**src/rtl/rf_wb_arbiter.sv**
```systemverilog
// Register-file writeback arbiter: single-cycle source A vs buffered long-latency
// source B, with anti-starvation and a one-bit-per-register pending-write scoreboard.

package rf_wb_pkg;
  localparam int unsigned REG_AW = 5;
  localparam int unsigned DATA_W = 32;
  localparam int unsigned NREGS  = 32;

  typedef struct packed {
    logic [REG_AW-1:0] addr;
    logic [DATA_W-1:0] data;
  } wb_entry_t;
endpackage

module rf_wb_arbiter
  import rf_wb_pkg::*;
#(
  parameter int unsigned DEPTH      = 2,
  parameter int unsigned STARVE_MAX = 4
) (
  input  logic              clk,
  input  logic              rst_n,
  input  logic              a_valid,
  output logic              a_ready,
  input  logic [REG_AW-1:0] a_addr,
  input  logic [DATA_W-1:0] a_data,
  input  logic              b_valid,
  output logic              b_ready,
  input  logic [REG_AW-1:0] b_addr,
  input  logic [DATA_W-1:0] b_data,
  input  logic              issue_valid,
  input  logic [REG_AW-1:0] issue_rd,
  output logic [NREGS-1:0]  busy,
  output logic              rf_we,
  output logic [REG_AW-1:0] rf_addr,
  output logic [DATA_W-1:0] rf_wd
);

  localparam int unsigned PTR_W = (DEPTH > 1) ? $clog2(DEPTH) : 1;
  localparam int unsigned CNT_W = $clog2(DEPTH + 1);
  localparam int unsigned STV_W = $clog2(STARVE_MAX + 1);

  wb_entry_t          mem [DEPTH];
  logic [PTR_W-1:0]   wr_ptr_q, wr_ptr_d;
  logic [PTR_W-1:0]   rd_ptr_q, rd_ptr_d;
  logic [CNT_W-1:0]   count_q, count_d;
  logic [STV_W-1:0]   starve_q, starve_d;
  logic [NREGS-1:0]   busy_q, busy_d;
  logic               rf_we_d;
  wb_entry_t          win_entry;
  wb_entry_t          head;
  logic               fifo_empty;
  logic               a_win;
  logic               b_win;
  logic               push;
  logic               pop;
  logic [NREGS-1:0]   set_vec;
  logic [NREGS-1:0]   clr_vec;

  // Handshakes depend only on registered state, never on the valids.
  always_comb begin
    a_ready = (starve_q != STV_W'(STARVE_MAX));
    b_ready = (count_q < CNT_W'(DEPTH));
  end

  // Winner selection: A first unless B has been starved for STARVE_MAX cycles.
  always_comb begin
    fifo_empty = (count_q == '0);
    head       = mem[rd_ptr_q];
    a_win      = a_valid && a_ready;
    b_win      = !a_win && !fifo_empty;
    push       = b_valid && b_ready;
    pop        = b_win;
    win_entry  = head;
    if (a_win) begin
      win_entry.addr = a_addr;
      win_entry.data = a_data;
    end
    // x0 writes still handshake and pop, but never reach the register file.
    rf_we_d = (a_win || b_win) && (win_entry.addr != '0);
  end

  // FIFO bookkeeping; b_ready guarantees no push when full, b_win no pop when empty.
  always_comb begin
    wr_ptr_d = wr_ptr_q;
    rd_ptr_d = rd_ptr_q;
    count_d  = count_q;
    if (push) wr_ptr_d = wr_ptr_q + PTR_W'(1);
    if (pop)  rd_ptr_d = rd_ptr_q + PTR_W'(1);
    case ({push, pop})
      2'b10:   count_d = count_q + CNT_W'(1);
      2'b01:   count_d = count_q - CNT_W'(1);
      default: count_d = count_q;
    endcase
  end

  always_comb begin
    starve_d = starve_q;
    if (fifo_empty || b_win) begin
      starve_d = '0;
    end else if (a_win) begin
      starve_d = starve_q + STV_W'(1);
    end
  end

  // Scoreboard: clear on B retirement, set on issue; set wins on collision.
  always_comb begin
    set_vec = '0;
    clr_vec = '0;
    if (issue_valid && (issue_rd != '0)) set_vec = NREGS'(1) << issue_rd;
    if (b_win)                           clr_vec = NREGS'(1) << head.addr;
    busy_d    = (busy_q & ~clr_vec) | set_vec;
    busy_d[0] = 1'b0;
  end

  // Storage array carries no reset; validity is tracked by count and pointers.
  always_ff @(posedge clk) begin
    if (push) begin
      mem[wr_ptr_q].addr <= b_addr;
      mem[wr_ptr_q].data <= b_data;
    end
  end

  always_ff @(posedge clk or negedge rst_n) begin
    if (!rst_n) begin
      wr_ptr_q <= '0;
      rd_ptr_q <= '0;
      count_q  <= '0;
      starve_q <= '0;
      busy_q   <= '0;
      rf_we    <= 1'b0;
      rf_addr  <= '0;
      rf_wd    <= '0;
    end else begin
      wr_ptr_q <= wr_ptr_d;
      rd_ptr_q <= rd_ptr_d;
      count_q  <= count_d;
      starve_q <= starve_d;
      busy_q   <= busy_d;
      rf_we    <= rf_we_d;
      if (a_win || b_win) begin
        rf_addr <= win_entry.addr;
        rf_wd   <= win_entry.data;
      end
    end
  end

  assign busy = busy_q;

endmodule

```
**config.mk**
```make
export PLATFORM = ihp-sg13g2
export DESIGN_NAME = rf_wb_arbiter
export DESIGN_NICKNAME = d
export VERILOG_FILES = /design/src/rtl/rf_wb_arbiter.sv
export SDC_FILE = /design/constraint.sdc
export NUM_CORES = 1
export LEC_CHECK = 0
export ABC_AREA = 1
export ABC_CLOCK_PERIOD_IN_PS = 1300
export BUFFER_PORTS_ARGS = -buffer_cell sg13g2_buf_2
export CAP_MARGIN = 25
export CORE_ASPECT_RATIO = 0.9
export CORE_UTILIZATION = 39
export DETAILED_ROUTE_END_ITERATION = 7
export HOLD_SLACK_MARGIN = 0.12
export MAX_ROUTING_LAYER = Metal4
export PLACE_DENSITY = 0.73
export REMOVE_ABC_BUFFERS = 1
export SYNTH_ARGS = -nofsm -noshare
export SYNTH_HDL_FRONTEND = slang
export SYNTH_SLANG_ARGS = --single-unit
```
**constraint.sdc**
```tcl
create_clock -name clk -period 1.3 [get_ports clk]
set_input_delay 0.325 -clock clk [delete_from_list [all_inputs] [get_ports clk]]
set_output_delay 0.325 -clock clk [all_outputs]
set_load 0.05 [all_outputs]
```
==> Word-level counts from Yosys, hierarchy flattened <==
Memories as Yosys holds them, arrays and structs flattened.
Index checks and enable logic that the tools add are counted.
{ "op_classes": {"n_addsub": 5, "magnitude_cmp": 1, "eq_ne": 3, "shift": 2, "muxes": 8, "bitwise_logic": 3, "n_reduce_logical": 14} }
{ "op_table": {"columns": ["cell", "n"], "rows": [
  ["2-to-1 mux 32 bit", 2],
  ["<< shifter 1 x 5 -> 32 bit (first input constant)", 2],
  ["2-to-1 mux 37 bit", 1],
  ["AND 32 bit", 1],
  ["inverter 32 bit", 1],
  ["bitwise OR 32 bit", 1],
  ["nonzero test 5 bit", 2],
  ["2-to-1 mux 3 bit", 2],
  ["logical AND 1 bit", 5],
  ["one-hot mux 2 bit (2 select lines)", 1],
  ["nonzero test 2 bit", 2],
  ["adder 3 x 1 -> 3 bit (second input constant)", 1],
  ["inequality test 3 bit (second input constant)", 1],
  ["adder 1 bit (second input constant)", 2],
  ["adder 2 x 1 -> 2 bit (second input constant)", 1],
  ["== test 2 x 1 -> 1 bit (second input constant)", 1],
  ["== test 2 bit (second input constant)", 1],
  ["logical NOT 1 bit", 2],
  ["logical NOT 2 bit", 1],
  ["logical OR 1 bit", 2],
  ["less-than comparator 2 bit (second input constant)", 1],
  ["2-to-1 mux 1 bit", 2],
  ["subtractor 2 x 1 -> 2 bit (second input constant)", 1]
]} }
{ "totals": {"reg_bits": 76, "ramBits": 74, "inputBits": 84, "out_inout_bits": 72, "wordCells": 45, "memories": 1} }
{ "mem_list": {"columns": ["memory", "depth", "word_bits", "rd", "rd_ports_with_merged_regs", "wr", "line_no", "text"], "rows": [
  ["mem", 2, 37, 1, 0, 1, "43", "wb_entry_t mem [DEPTH];"]
]} }

==> Logic depth before layout (Yosys ltp) <==
Gate-level depths: netlist of the first run.
{ "logic_depth": {"ltp_word": 8, "ltp_mapped": 10} }

==> Worst setup path before layout of the first run <==
No wires, ideal clock.
{ "synth_timing": {"path_kind": "flip-flop to flip-flop", "from": "reg starve_q[0]", "to": "reg busy_q[11], in the netlist busy[11]", "setup_ps": 122, "arrival_time_ps": 954, "required_ps": 1178, "slack_ps": 224, "stages_incl_launch_ff": 10, "period_less_slack_ps": 1076, "cell_sequence": "dfrbpq_1 -> nor2_2 -> nand2_2 -> nand2_2 -> nand2_2 -> nor2_2 -> inv_2 -> buf_8 -> o21ai_1 -> nand2_1"} }
{ "synth_between": {"elab_chain_len": 8} }
{ "synth_lines": {"columns": ["element", "line_no", "text"], "rows": [
  ["start, declared", "47", "logic [STV_W-1:0] starve_q, starve_d;"],
  ["start signal, assigned", "138", "starve_q <= starve_d;"],
  ["inequality test 3 bit", "62", "a_ready = (starve_q != STV_W'(STARVE_MAX));"],
  ["named net a_ready", "24", "output logic a_ready,"],
  ["logical AND 1 bit", "70", "a_win = a_valid && a_ready;"],
  ["logical NOT 1 bit", "71", "b_win = !a_win && !fifo_empty;"],
  ["logical AND 1 bit", "71", null],
  ["2-to-1 mux 32 bit", "111", "if (b_win) clr_vec = NREGS'(1) << head.addr;"],
  ["inverter 32 bit", "112", "busy_d = (busy_q & ~clr_vec) | set_vec;"],
  ["AND 32 bit", "112", null],
  ["bitwise OR 32 bit", "112", null],
  ["named net busy_d[11]", "48", "logic [NREGS-1:0] busy_q, busy_d;"],
  ["end signal, assigned", "139", "busy_q <= busy_d;"],
  ["end, declared", "48", null]
]} }
The timed path passes the listed nets, and every way through them passes these cells.
A chain may end at the register's enable or synchronous reset.

==> Worst setup path after layout of the first run <==
{ "layout_timing": {"from": "reg starve_q[1]", "to": "out a_ready"} }
{ "layout_between": {"elab_chain_len": 1} }
{ "layout_lines": {"columns": ["element", "line_no"], "rows": [
  ["inequality test 3 bit", "62"],
  ["end, declared", "24"]
]} }
Every way passes these cells.

==> out/qor.txt, run 1 <==
Fillers: 1819
Clock Path Buffers: 3
Core Util, Final: 0.5266
Fin. max-slew vios: 0
Period minus WS final: 1.219 ns
Failing checks: fanout limit
Final hold violation count: 0
Cts bufs inserted: 49
Metal2 WL: 14450 um
CP delay by family, top: simple AND/OR/NAND/NOR gates
CP Cell Sequence: nor2_2 > nand2_2 > buf_8
P per Cell Area: 1288 nW/um^2
Vias in the first global route: 6437
Register area share after synthesis: 0.5768
Die height: 206.5 um
Largest net degree at the start of global routing: 17
CP max stage cell: dfrbpq_1
H-tree Lvls: 5
Critical path launch point type: flip-flop
Slew margin rel.: 0.8760
Setup violations, final: 0
Antenna fix cells: 0
Clock Skews: 0.006479 ns
Sink Count: 150
Cell Rows: 44
Reg2Reg Depth: 9
CTS clk-pin slew, worst paths: 0.03 ns
R2r setup slk: 0.13 ns
Metal3 wire len: 12550 um
Max stage delay on crit path: 0.18 ns
Total number of vias: 6069
Root Driver: buf_8
Cts hold-fix bufs: 0
GPL Wtd Cong: 0.6448
Worst path buffer plus inverter count: 1
Post-Syn Area: 12740 um^2
Fmax: 820.1 MHz
CP max FO: 5
DIE AREA: 46560 um^2
Reg2reg start: starve_q[1]$_DFF_PN0_
Core Region: 31610 um^2
Initial antenna violation count: 0
Crit path launch: starve_q[1]$_DFF_PN0_
CTS tree: done
Tot GR Track Use: 0.1090
I/O pins: 156
Post-route setup slack: 0.08064 ns
FF+latch count, synth: 150
Crit path kind: flip-flop to primary output
Routed wire length: 27360 um
Syn. warnings: 1
CP Capture Type: primary output
Worst-Skew Late Latency: 0.37 ns
VDD IR max: 25.08 mV
Reg2reg end: busy[9]$_DFF_PN0_
N_taps: 0
Post-synthesis area per instance: 16.09 um^2
Worst-Margin Slew: 0.3110 ns
Pre-CTS setup slack: -0.01081 ns
Cell variety after synth: 25
Hold Crit Class: primary input to flip-flop
Post-route ant nets: 0
Unrepaired setup endpoints after global routing: false
Initial core utilization: 0.4030
First-pass GRT wire length: 42440 um
Drt pass-1 iters: 4
Critical path depth: 3
Arr. time, crit path: 0.89 ns
Detail Route Metal4 WL: 359 um
Post-synthesis instance total: 792
Vias per inst: 5.390
Chip width: 225.5 um
CP required: 0.98 ns
I/O Buffers: 154
Routed len/inst: 24.30 um
DRC violation count after routing: 0
Iteration-0 DRC count of the detailed router: 252
Total gr overflow: 0
Area Overhead vs Synth: 30.66%
Crit share post-route: 0.9380
Outcome: complete, but fails checks
Worst setup path end: a_ready
Max cap viols: 0
LEAKAGE: 1043 nW
Fraction of layout cells with a size suffix above 1: 0.2327
Post-layout net count: 1202
Max-fanout violation count: 1
DP HPWL: 21490 um
## tightest hold or removal path: stages
cell,delay [ns]
buf_2,0.06
inv_1,0.04
o21ai_1,0.06
## how the worst min path moves through the flow
stage	cells after the start	end	startpoint
final	3	mem[0][27]$_DFFE_PP_	b_data[27]
after global routing	3	mem[0][15]$_DFFE_PP_	b_data[15]
after CTS	3	mem[0][27]$_DFFE_PP_	b_data[27]
after detailed placement	1	starve_q[0]$_DFF_PN0_	starve_q[0]$_DFF_PN0_
after global placement	1	starve_q[0]$_DFF_PN0_	starve_q[0]$_DFF_PN0_
after floorplan	1	starve_q[0]$_DFF_PN0_	starve_q[0]$_DFF_PN0_
## routing by layer
layer | share of wire | vias up | GRT usage
Metal1 | - | 3264 | -
Metal2 | 0.53 | 2735 | 0.1883
Metal3 | 0.46 | 70 | 0.1309
Metal4 | 0.013 | 0 | 0.001050
Metal5 | 0 | - | -
## sequential cells by signal, summed over array words and instances (netlist names)
register,cells
busy,31
count_q,2
mem,74
rd_ptr_q,1
rf_addr,5
rf_wd,32
rf_we,1
starve_q,3
wr_ptr_q,1
## report_power, final
part | total [W] | switching, W | internal (W)
clock network | 0.00528 | 0.00161 | 0.00367
logic | 0.00627 | 0.00402 | 0.00224
registers | 0.00989 | 0.000743 | 0.00915
total | 0.0214 | 0.00637 | 0.0151
## cell families after synthesis
logic type	Yosys count	share of synthesized area
AOI/OAI and AO/OA	148	0.1066
DFF	150	0.5768
xor gates and xnor gates	5	0.005697
buffers and inverters	118	0.07021
muxes	10	0.01424
other	2	0.001139
and+or+nand+nor	359	0.2253
## synthesized netlist by cell type
| cell type | number | share of area |
|---|---|---|
| buf_1 | 13 | 0.0074 |
| nor2_2 | 3 | 0.0026 |
| inv_2 | 3 | 0.0017 |
| o21ai_1 | 116 | 0.083 |
| buf_8 | 4 | 0.0074 |
| nor2_1 | 20 | 0.011 |
| a22oi_1 | 9 | 0.0077 |
| nand2b_1 | 33 | 0.023 |
| buf_4 | 7 | 0.0080 |
| tielo | 1 | 0.00057 |
| nand3_1 | 52 | 0.037 |
| buf_2 | 24 | 0.017 |
| nand2_1 | 210 | 0.12 |
| dfrbpq_1 | 150 | 0.58 |
| mux2_1 | 10 | 0.014 |
| nand2_2 | 6 | 0.0051 |
| nor2b_2 | 2 | 0.0020 |
| tiehi | 1 | 0.00057 |
| nor3_1 | 9 | 0.0064 |
| nor4_1 | 4 | 0.0034 |
| xor2_1 | 2 | 0.0023 |
| a21oi_1 | 23 | 0.016 |
| xnor2_1 | 3 | 0.0034 |
| inv_1 | 67 | 0.029 |
| nor2b_1 | 20 | 0.014 |
## layout by cell type (no fill, tap or decap), types with 2 or more instances in the layout
master / netlist / layout
nand2_1: 210 / 210
buf_4: 7 / 14
inv_1: 67 / 77
tiehi: 1 / 74
nand2_2: 6 / 6
nand3_1: 52 / 52
buf_1: 13 / 53
buf_16: 0 / 16
nor4_1: 4 / 4
nor2_2: 3 / 4
nor2_1: 20 / 19
xnor2_1: 3 / 3
buf_2: 24 / 178
dfrbpq_1: 150 / 149
nor3_1: 9 / 9
xor2_1: 2 / 2
buf_8: 4 / 38
inv_2: 3 / 3
nor2b_2: 2 / 2
a22oi_1: 9 / 9
a21oi_1: 23 / 23
o21ai_1: 116 / 116
nor2b_1: 20 / 20
nand2b_1: 33 / 33
mux2_1: 10 / 10
## area by class of cell
cell class / count / area, um^2 / area share
Sequential cell: 150 / 7350 / 0.4415
Multi-Input combinational cell: 522 / 4487 / 0.2695
Timing Repair Buffer: 250 / 2321 / 0.1394
Clock buffer: 49 / 1504 / 0.09035
Tie cell: 75 / 544.3 / 0.03270
Inverter: 70 / 386.5 / 0.02322
Clock inverter: 10 / 54.43 / 0.003270
## repair_timing
action                     in CTS  in global routing
setup endpoints to repair       0                 30
resized for setup               0                  4
setup buffers                   0                  6
## metrics by stage
stage          setup TNS (ns)  area (um^2)  std cells  hold WS [ns]  total power, W
5_1_grt                     0        16650       1126        0.1206         0.02246
2_1_floorplan          -90.77        12760        817        0.2573         0.01388
3_3_place_gp                0        15020       1061        0.2732         0.01602
6_report                    0        16650       1126        0.1479         0.02143
4_1_cts                     0        16580       1120        0.1236         0.02150
3_5_place_dp         -0.01589        15020       1061        0.2772         0.01616
(Power assumes the default switching activity.)
==> inputs of run 2 (changes only) <==
ABC_CLOCK_PERIOD_IN_PS = 1600   (was 1300)
clock period = 1.6 ns   (was 1.3 ns; I/O delays follow)
==> run 2 against run 1 <==
The flow still finishes with violations (fanout limit). Final cell count fell by 1.4%. Die area did not move. Critical endpoint is now rf_wd[22]$_DFFE_PN0P_. Via count fell by 1.8%. Clock skew fell by 0.0017 ns. Sequential share of layout area rose by 0.87 points. Worst hold slack improved by 0.075 ns. Final area fell by 2.0%. Global-route usage fell by 0.43 points. Largest cell class unchanged. Non-clock buffer count fell by 16. Largest power group unchanged. Sequential power fell by 19%. Clock-buffer cell count did not move.
==> out/qor.txt, run 2 (synthesis results as in run 1) <==
Outcome: complete, but fails checks
Failing checks: fanout limit
CP Cell Sequence: buf_1 > buf_1 > buf_1 > buf_1 > nor2b_1 > a21oi_1 > nand2b_1 > nand3_1
Slew margin rel.: 0.8350 (-0.04098)
Hold path cells: 3 (unchanged)
Cts bufs inserted: 49 (unchanged)
Fmax: 730.5 MHz
Root Driver: buf_8
Fin. max-slew vios: 0 (unchanged)
Critical path launch point type: flip-flop
Iteration-0 DRC count of the detailed router: 318 (+26%)
Area Overhead vs Synth: 28.11%
LEAKAGE: 1060 nW (+1.6%)
Non-Filler Instances: 1110 (-1.4%)
Cts hold-fix bufs: 0 (unchanged)
Clock Path Buffers: 3 (unchanged)
CP max stage cell: dfrbpq_1
Reg2reg start: rd_ptr_q$_DFFE_PN0P_
Hold path startpoint: b_data[23]
Most frequent cells in the layout: nand2_1 (210), buf_2 (163), dfrbpq_1 (150), o21ai_1 (116), inv_1 (77)
Total number of vias: 5961 (-1.8%)
Vias per inst: 5.370 (-0.36%)
Die height: 206.5 um (unchanged)
Worst-Margin Slew: 0.4138 ns (+0.1028 ns)
GPL Wtd Cong: 0.6475 (+0.42%)
Cell Rows: 44 (unchanged)
Cts repair resizes: 0 (unchanged)
CTS tree: done
Reg2Reg Depth: 8 (-1)
Crit share post-route: 0.8556
Period minus WS final: 1.369 ns
Initial core utilization: 0.4030 (unchanged)
Initial antenna violation count: 0 (unchanged)
Post-layout net count: 1186 (-1.3%)
CP max FO: 8 (+3)
Vias in the first global route: 6353 (-1.3%)
Arr. time, crit path: 1.61 ns (+0.72 ns)
Final hold violation count: 0 (unchanged)
CTS clk-pin slew, worst paths: 0.03 ns (about the same)
Max stage delay on crit path: 0.25 ns (+0.07 ns)
Max-fanout violation count: 1 (unchanged)
Setup violations, final: 0 (unchanged)
Routed len/inst: 23.87 um (-1.8%)
Antenna fix cells: 0 (unchanged)
I/O pins: 156 (unchanged)
CP Capture Type: flip-flop
VDD IR max: 21.72 mV (-13%)
Unrepaired setup endpoints after global routing: false
I/O Buffers: 154 (unchanged)
Tot GR Track Use: 0.1047 (-0.004275)
CP required: 1.84 ns (+0.86 ns)
Crit path kind: flip-flop to flip-flop
DRC violation count after routing: 0 (unchanged)
Biggest register: mem
DP HPWL: 20850 um (-3.0%)
Crit path launch: rd_ptr_q$_DFFE_PN0P_
Clock Skews: 0.004755 ns (-0.001724 ns)
Hold Crit Class: primary input to flip-flop
N_taps: 0 (unchanged)
Worst path buffer plus inverter count: 4 (+3)
CP delay by family, top: buffers and inverters
CP dominant cell by count: buf_1
Critical path depth: 8 (+5)
Setup bufs post-CTS: 0 (unchanged)
Routed wire length: 26500 um (-3.2%)
Total gr overflow: 0 (unchanged)
Fraction of layout cells with a size suffix above 1: 0.2045 (-0.02818)
Worst-Skew Late Latency: 0.37 ns (about the same)
Post-route ant nets: 0 (unchanged)
Commonest non-fill, non-tap cell in the layout: nand2_1
H-tree Lvls: 5 (unchanged)
Max cap viols: 0 (unchanged)
DIE AREA: 46560 um^2 (unchanged)
First-pass GRT wire length: 40720 um (-4.0%)
Sink Count: 150 (unchanged)
Largest net degree at the start of global routing: 17 (unchanged)
Number of flip-flops in the largest register: 74 (unchanged)
Placed Cells: 1051 (-0.94%)
Power consumption: 0.01715 W (-20%)
Drt pass-1 iters: 4 (unchanged)
P per Cell Area: 1051 nW/um^2 (-18%)
Core Region: 31610 um^2 (unchanged)
Chip width: 225.5 um (unchanged)
==> run 2: cell count changes in the layout (fill, tap and decap cells not counted), sizes merged <==
cell | previous run | this run
buf | 299 | 283
==> run 2: layout make-up <==
class / instances / area, um^2
fillers: 1809 / 15290
flip-flops and latches: 150 / 7348
multi-input cells: 522 / 4483
repair buffers: 234 / 2001
clock buffers: 49 / 1504
tie cells: 75 / 544.3
inverters: 70 / 386.5
clock inverters: 10 / 54.43
==> run 2: layer usage <==
layer   global-route usage  wire length (um)  part of all wire
Metal5                   -                 0                 0
Metal4           0.0009548               499             0.019
Metal3              0.1252             11990              0.45
Metal2              0.1817             14010              0.53
==> run 2: report_power, final <==
part	switching [W]	internal (W)
clock network	0.00131	0.00298
registers	0.000601	0.00743
logic	0.00320	0.00163
total	0.00511	0.0120
==> run 2: worst reg2reg max path, stage by stage (launching register included) <==
cell and delay [ns]:
dfrbpq_1 0.25, buf_1 0.21, buf_1 0.19, buf_1 0.17
buf_1 0.15, nor2b_1 0.05, a21oi_1 0.06, nand2b_1 0.08
nand3_1 0.07
==> run 2: per-stage QoR <==
stage	setup slack, ns	hold slack [ns]	area [um^2]	util	TNS (ns)
floorplan	-0.6305	0.2573	12760	-	-56.06
global placement	0.1381	0.2740	14760	0.4670	0
detailed placement	0.1367	0.2796	14760	0.4670	0
CTS	0.1989	0.2007	16320	0.5163	0
global route	0.05603	0.1916	16320	0.5163	0
finish	0.2310	0.2227	16320	0.5163	0
==> run 2: path summary, 6_finish.rpt <==
check                                             end  slack, ns
max in group asynchronous       rf_wd[30]$_DFFE_PN0P_       0.86
worst min register to register     busy[20]$_DFF_PN0_       0.29
worst max register to register  rf_wd[22]$_DFFE_PN0P_       0.23
worst max-delay path            rf_wd[22]$_DFFE_PN0P_       0.23
min in group asynchronous          busy[30]$_DFF_PN0_       0.36
worst min-delay path             mem[0][23]$_DFFE_PP_       0.22
==> inputs of run 3 (changes only) <==
CORE_MARGIN = 20   (was not set)
CORE_UTILIZATION = 38   (was 39)
PLACE_DENSITY = 0.72   (was 0.73)
==> run 3 against run 2 <==
The run still ends with fanout limit unresolved. Power grew 0.38%. Highest routed layer unchanged. Critical path depth grew 1. Fmax shrank 0.49%. Utilization shrank 1.6 points. Register-to-register slack is essentially flat.
==> out/qor.txt, run 3 (synthesis results as in run 1) <==
Outcome: complete, but fails checks
Failing checks: fanout limit
Min Hold Slack: 0.2188 ns (-0.003904 ns)
Setup bufs post-CTS: 0 (unchanged)
CP delay by family, top: buffers and inverters
DP HPWL: 21380 um (+2.5%)
GR peak layer: Metal2
GR Layer Usage Metal3: 0.1160 (-0.009180)
CP max stage cell: dfrbpq_1
Fraction of layout cells with a size suffix above 1: 0.2126 (+0.008108)
Number of flip-flops in the largest register: 74 (unchanged)
Total gr overflow: 0 (unchanged)
Fmax: 726.9 MHz (-0.49%)
Placed cell areas: 14830 um^2 (+0.44%)
Post-route ant nets: 0 (unchanged)
Cts repair resizes: 0 (unchanged)
Core Region: 32740 um^2 (+3.6%)
GR Layer Usage Metal4: 0.002222 (+0.001267)
Setup TNS: 0 ns (unchanged)
Fillers: 1910 (+5.6%)
I/O pins: 156 (unchanged)
Max stage delay on crit path: 0.25 ns (about the same)
Initial core utilization: 0.3891 (-0.01387)
Tot GR Track Use: 0.1011 (-0.003558)
Vias in the first global route: 6264 (-1.4%)
Cell Rows: 45 (+2.3%)
Chip width: 233.0 um (+3.3%)
DRC violation count after routing: 0 (unchanged)
Iteration-0 DRC count of the detailed router: 207 (-35%)
Fin. max-slew vios: 0 (unchanged)
Sink Count: 150 (unchanged)
Hold Crit Class: primary input to flip-flop
Drt pass-1 iters: 4 (unchanged)
H-tree Lvls: 5 (unchanged)
Vias per inst: 5.395 (+0.45%)
Biggest register: mem
Largest net degree at the start of global routing: 17 (unchanged)
Root Driver: buf_8
Routed len/inst: 24.43 um (+2.4%)
Post-route cell area: 16390 um^2 (+0.40%)
Worst-Margin Slew: 0.3098 ns (-0.1039 ns)
Final hold violation count: 0 (unchanged)
I/O Buffers: 154 (unchanged)
Register Area: 7348 um^2 (unchanged)
Initial antenna violation count: 0 (unchanged)
Clock Skews: 0.007020 ns (+0.002266 ns)
Critical path launch point type: flip-flop
Cts bufs inserted: 49 (unchanged)
Power consumption: 0.01722 W (+0.38%)
CP Capture Type: flip-flop
CTS clk-pin slew, worst paths: 0.02 ns (about the same)
CP required: 1.85 ns (about the same)
Worst-Skew Late Latency: 0.37 ns (about the same)
Most frequent cells in the layout: nand2_1 (210), buf_2 (168), dfrbpq_1 (150), o21ai_1 (116), inv_1 (77)
LEAKAGE: 1125 nW (+6.1%)
Period minus WS final: 1.376 ns (+0.006766 ns)
Max cap viols: 0 (unchanged)
GPL Wtd Cong: 0.6597 (+1.9%)
Worst path buffer plus inverter count: 3 (-1)
CP Cell Sequence: buf_1 > nand2b_1 > nand2b_1 > nand2_2 > nor2_2 > inv_2 > buf_1 > o21ai_1 > nand2_1
Cts hold-fix bufs: 0 (unchanged)
P per Cell Area: 1051 nW/um^2 (about the same)
Antenna fix cells: 0 (unchanged)
Setup violations, final: 0 (unchanged)
Arr. time, crit path: 1.63 ns (+0.02 ns)
Crit path kind: flip-flop to flip-flop
Area taken by multi-input logic gates: 4483 um^2 (unchanged)
First-pass GRT wire length: 41560 um (+2.1%)
CTS tree: done
CP max FO: 8 (unchanged)
Die height: 213.7 um (+3.5%)
Post-layout net count: 1186 (unchanged)
Unrepaired setup endpoints after global routing: false
VDD IR max: 17.62 mV (-19%)
Clock Path Buffers: 3 (unchanged)
Routed wire length: 27120 um (+2.4%)
Commonest non-fill, non-tap cell in the layout: nand2_1
Metal2 GRT Util: 0.1808 (-0.0009535)
DIE AREA: 49800 um^2 (+6.9%)
Crit share post-route: 0.8599 (+0.004229)
Core Util, Final: 0.5005 (-0.01577)
N_taps: 0 (unchanged)
Slew margin rel.: 0.8764 (+0.04145)
Area Overhead vs Synth: 28.62%
Max-fanout violation count: 1 (unchanged)
Total number of vias: 5988 (+0.45%)
## run 3: changes by cell type in the layout (fill, tap and decap cells not counted)
cell,delta
buf_2,+5
buf_4,+1
buf_1,-9
buf_8,+3
## run 3: path summary, 6_finish.rpt
kind / startpoint / endpoint / slack, ns / depth (start not counted)
setup / recovery: rd_ptr_q$_DFFE_PN0P_ / busy[7]$_DFF_PN0_ / 0.22 / 9
max in group asynchronous: rst_n / rf_wd[7]$_DFFE_PN0P_ / 0.94 / 3
hold / removal: b_data[18] / mem[1][18]$_DFFE_PP_ / 0.22 / 3
hold reg to reg: mem[0][29]$_DFFE_PP_ / mem[0][29]$_DFFE_PP_ / 0.28 / 2
setup reg to reg: rd_ptr_q$_DFFE_PN0P_ / busy[7]$_DFF_PN0_ / 0.22 / 9
min in group asynchronous: rst_n / busy[2]$_DFF_PN0_ / 0.28 / 1
## run 3: worst register-to-register path: cells and delay by family, from the launching register on
kind,cells,stage delay [ns]
buffers and inverters,3,0.48
and+or+nand+nor,5,0.40
DFF,1,0.25
AOI/OAI and AO/OA,1,0.12
## run 3: report_power, final
group | switching (W) | total [W] | internal (W)
logic | 0.00324 | 0.00492 | 0.00168
registers | 0.000575 | 0.00800 | 0.00743
clock network | 0.00131 | 0.00429 | 0.00298
## run 3: metrics by stage
step	cells	worst slack [ns]
finish	1110	0.2242
global route	1110	0.04092
CTS	1110	0.2208
detailed placement	1051	0.02100
global placement	1048	0.09038
floorplan	817	-0.6305
## run 3: metal layers
layer	part of all wire	up-vias	wire, um
Metal1	-	3220	-
Metal2	0.54	2665	14740
Metal3	0.43	103	11740
Metal4	0.024	0	640
Metal5	0	-	0
## run 3: cell type report
class,instances,area share
clock buffer,49,0.09178
clock inverter,10,0.003322
inverter,70,0.02358
multi-input combinational,522,0.2736
sequential,150,0.4484
tie,75,0.03322
timing repair buffer,234,0.1261
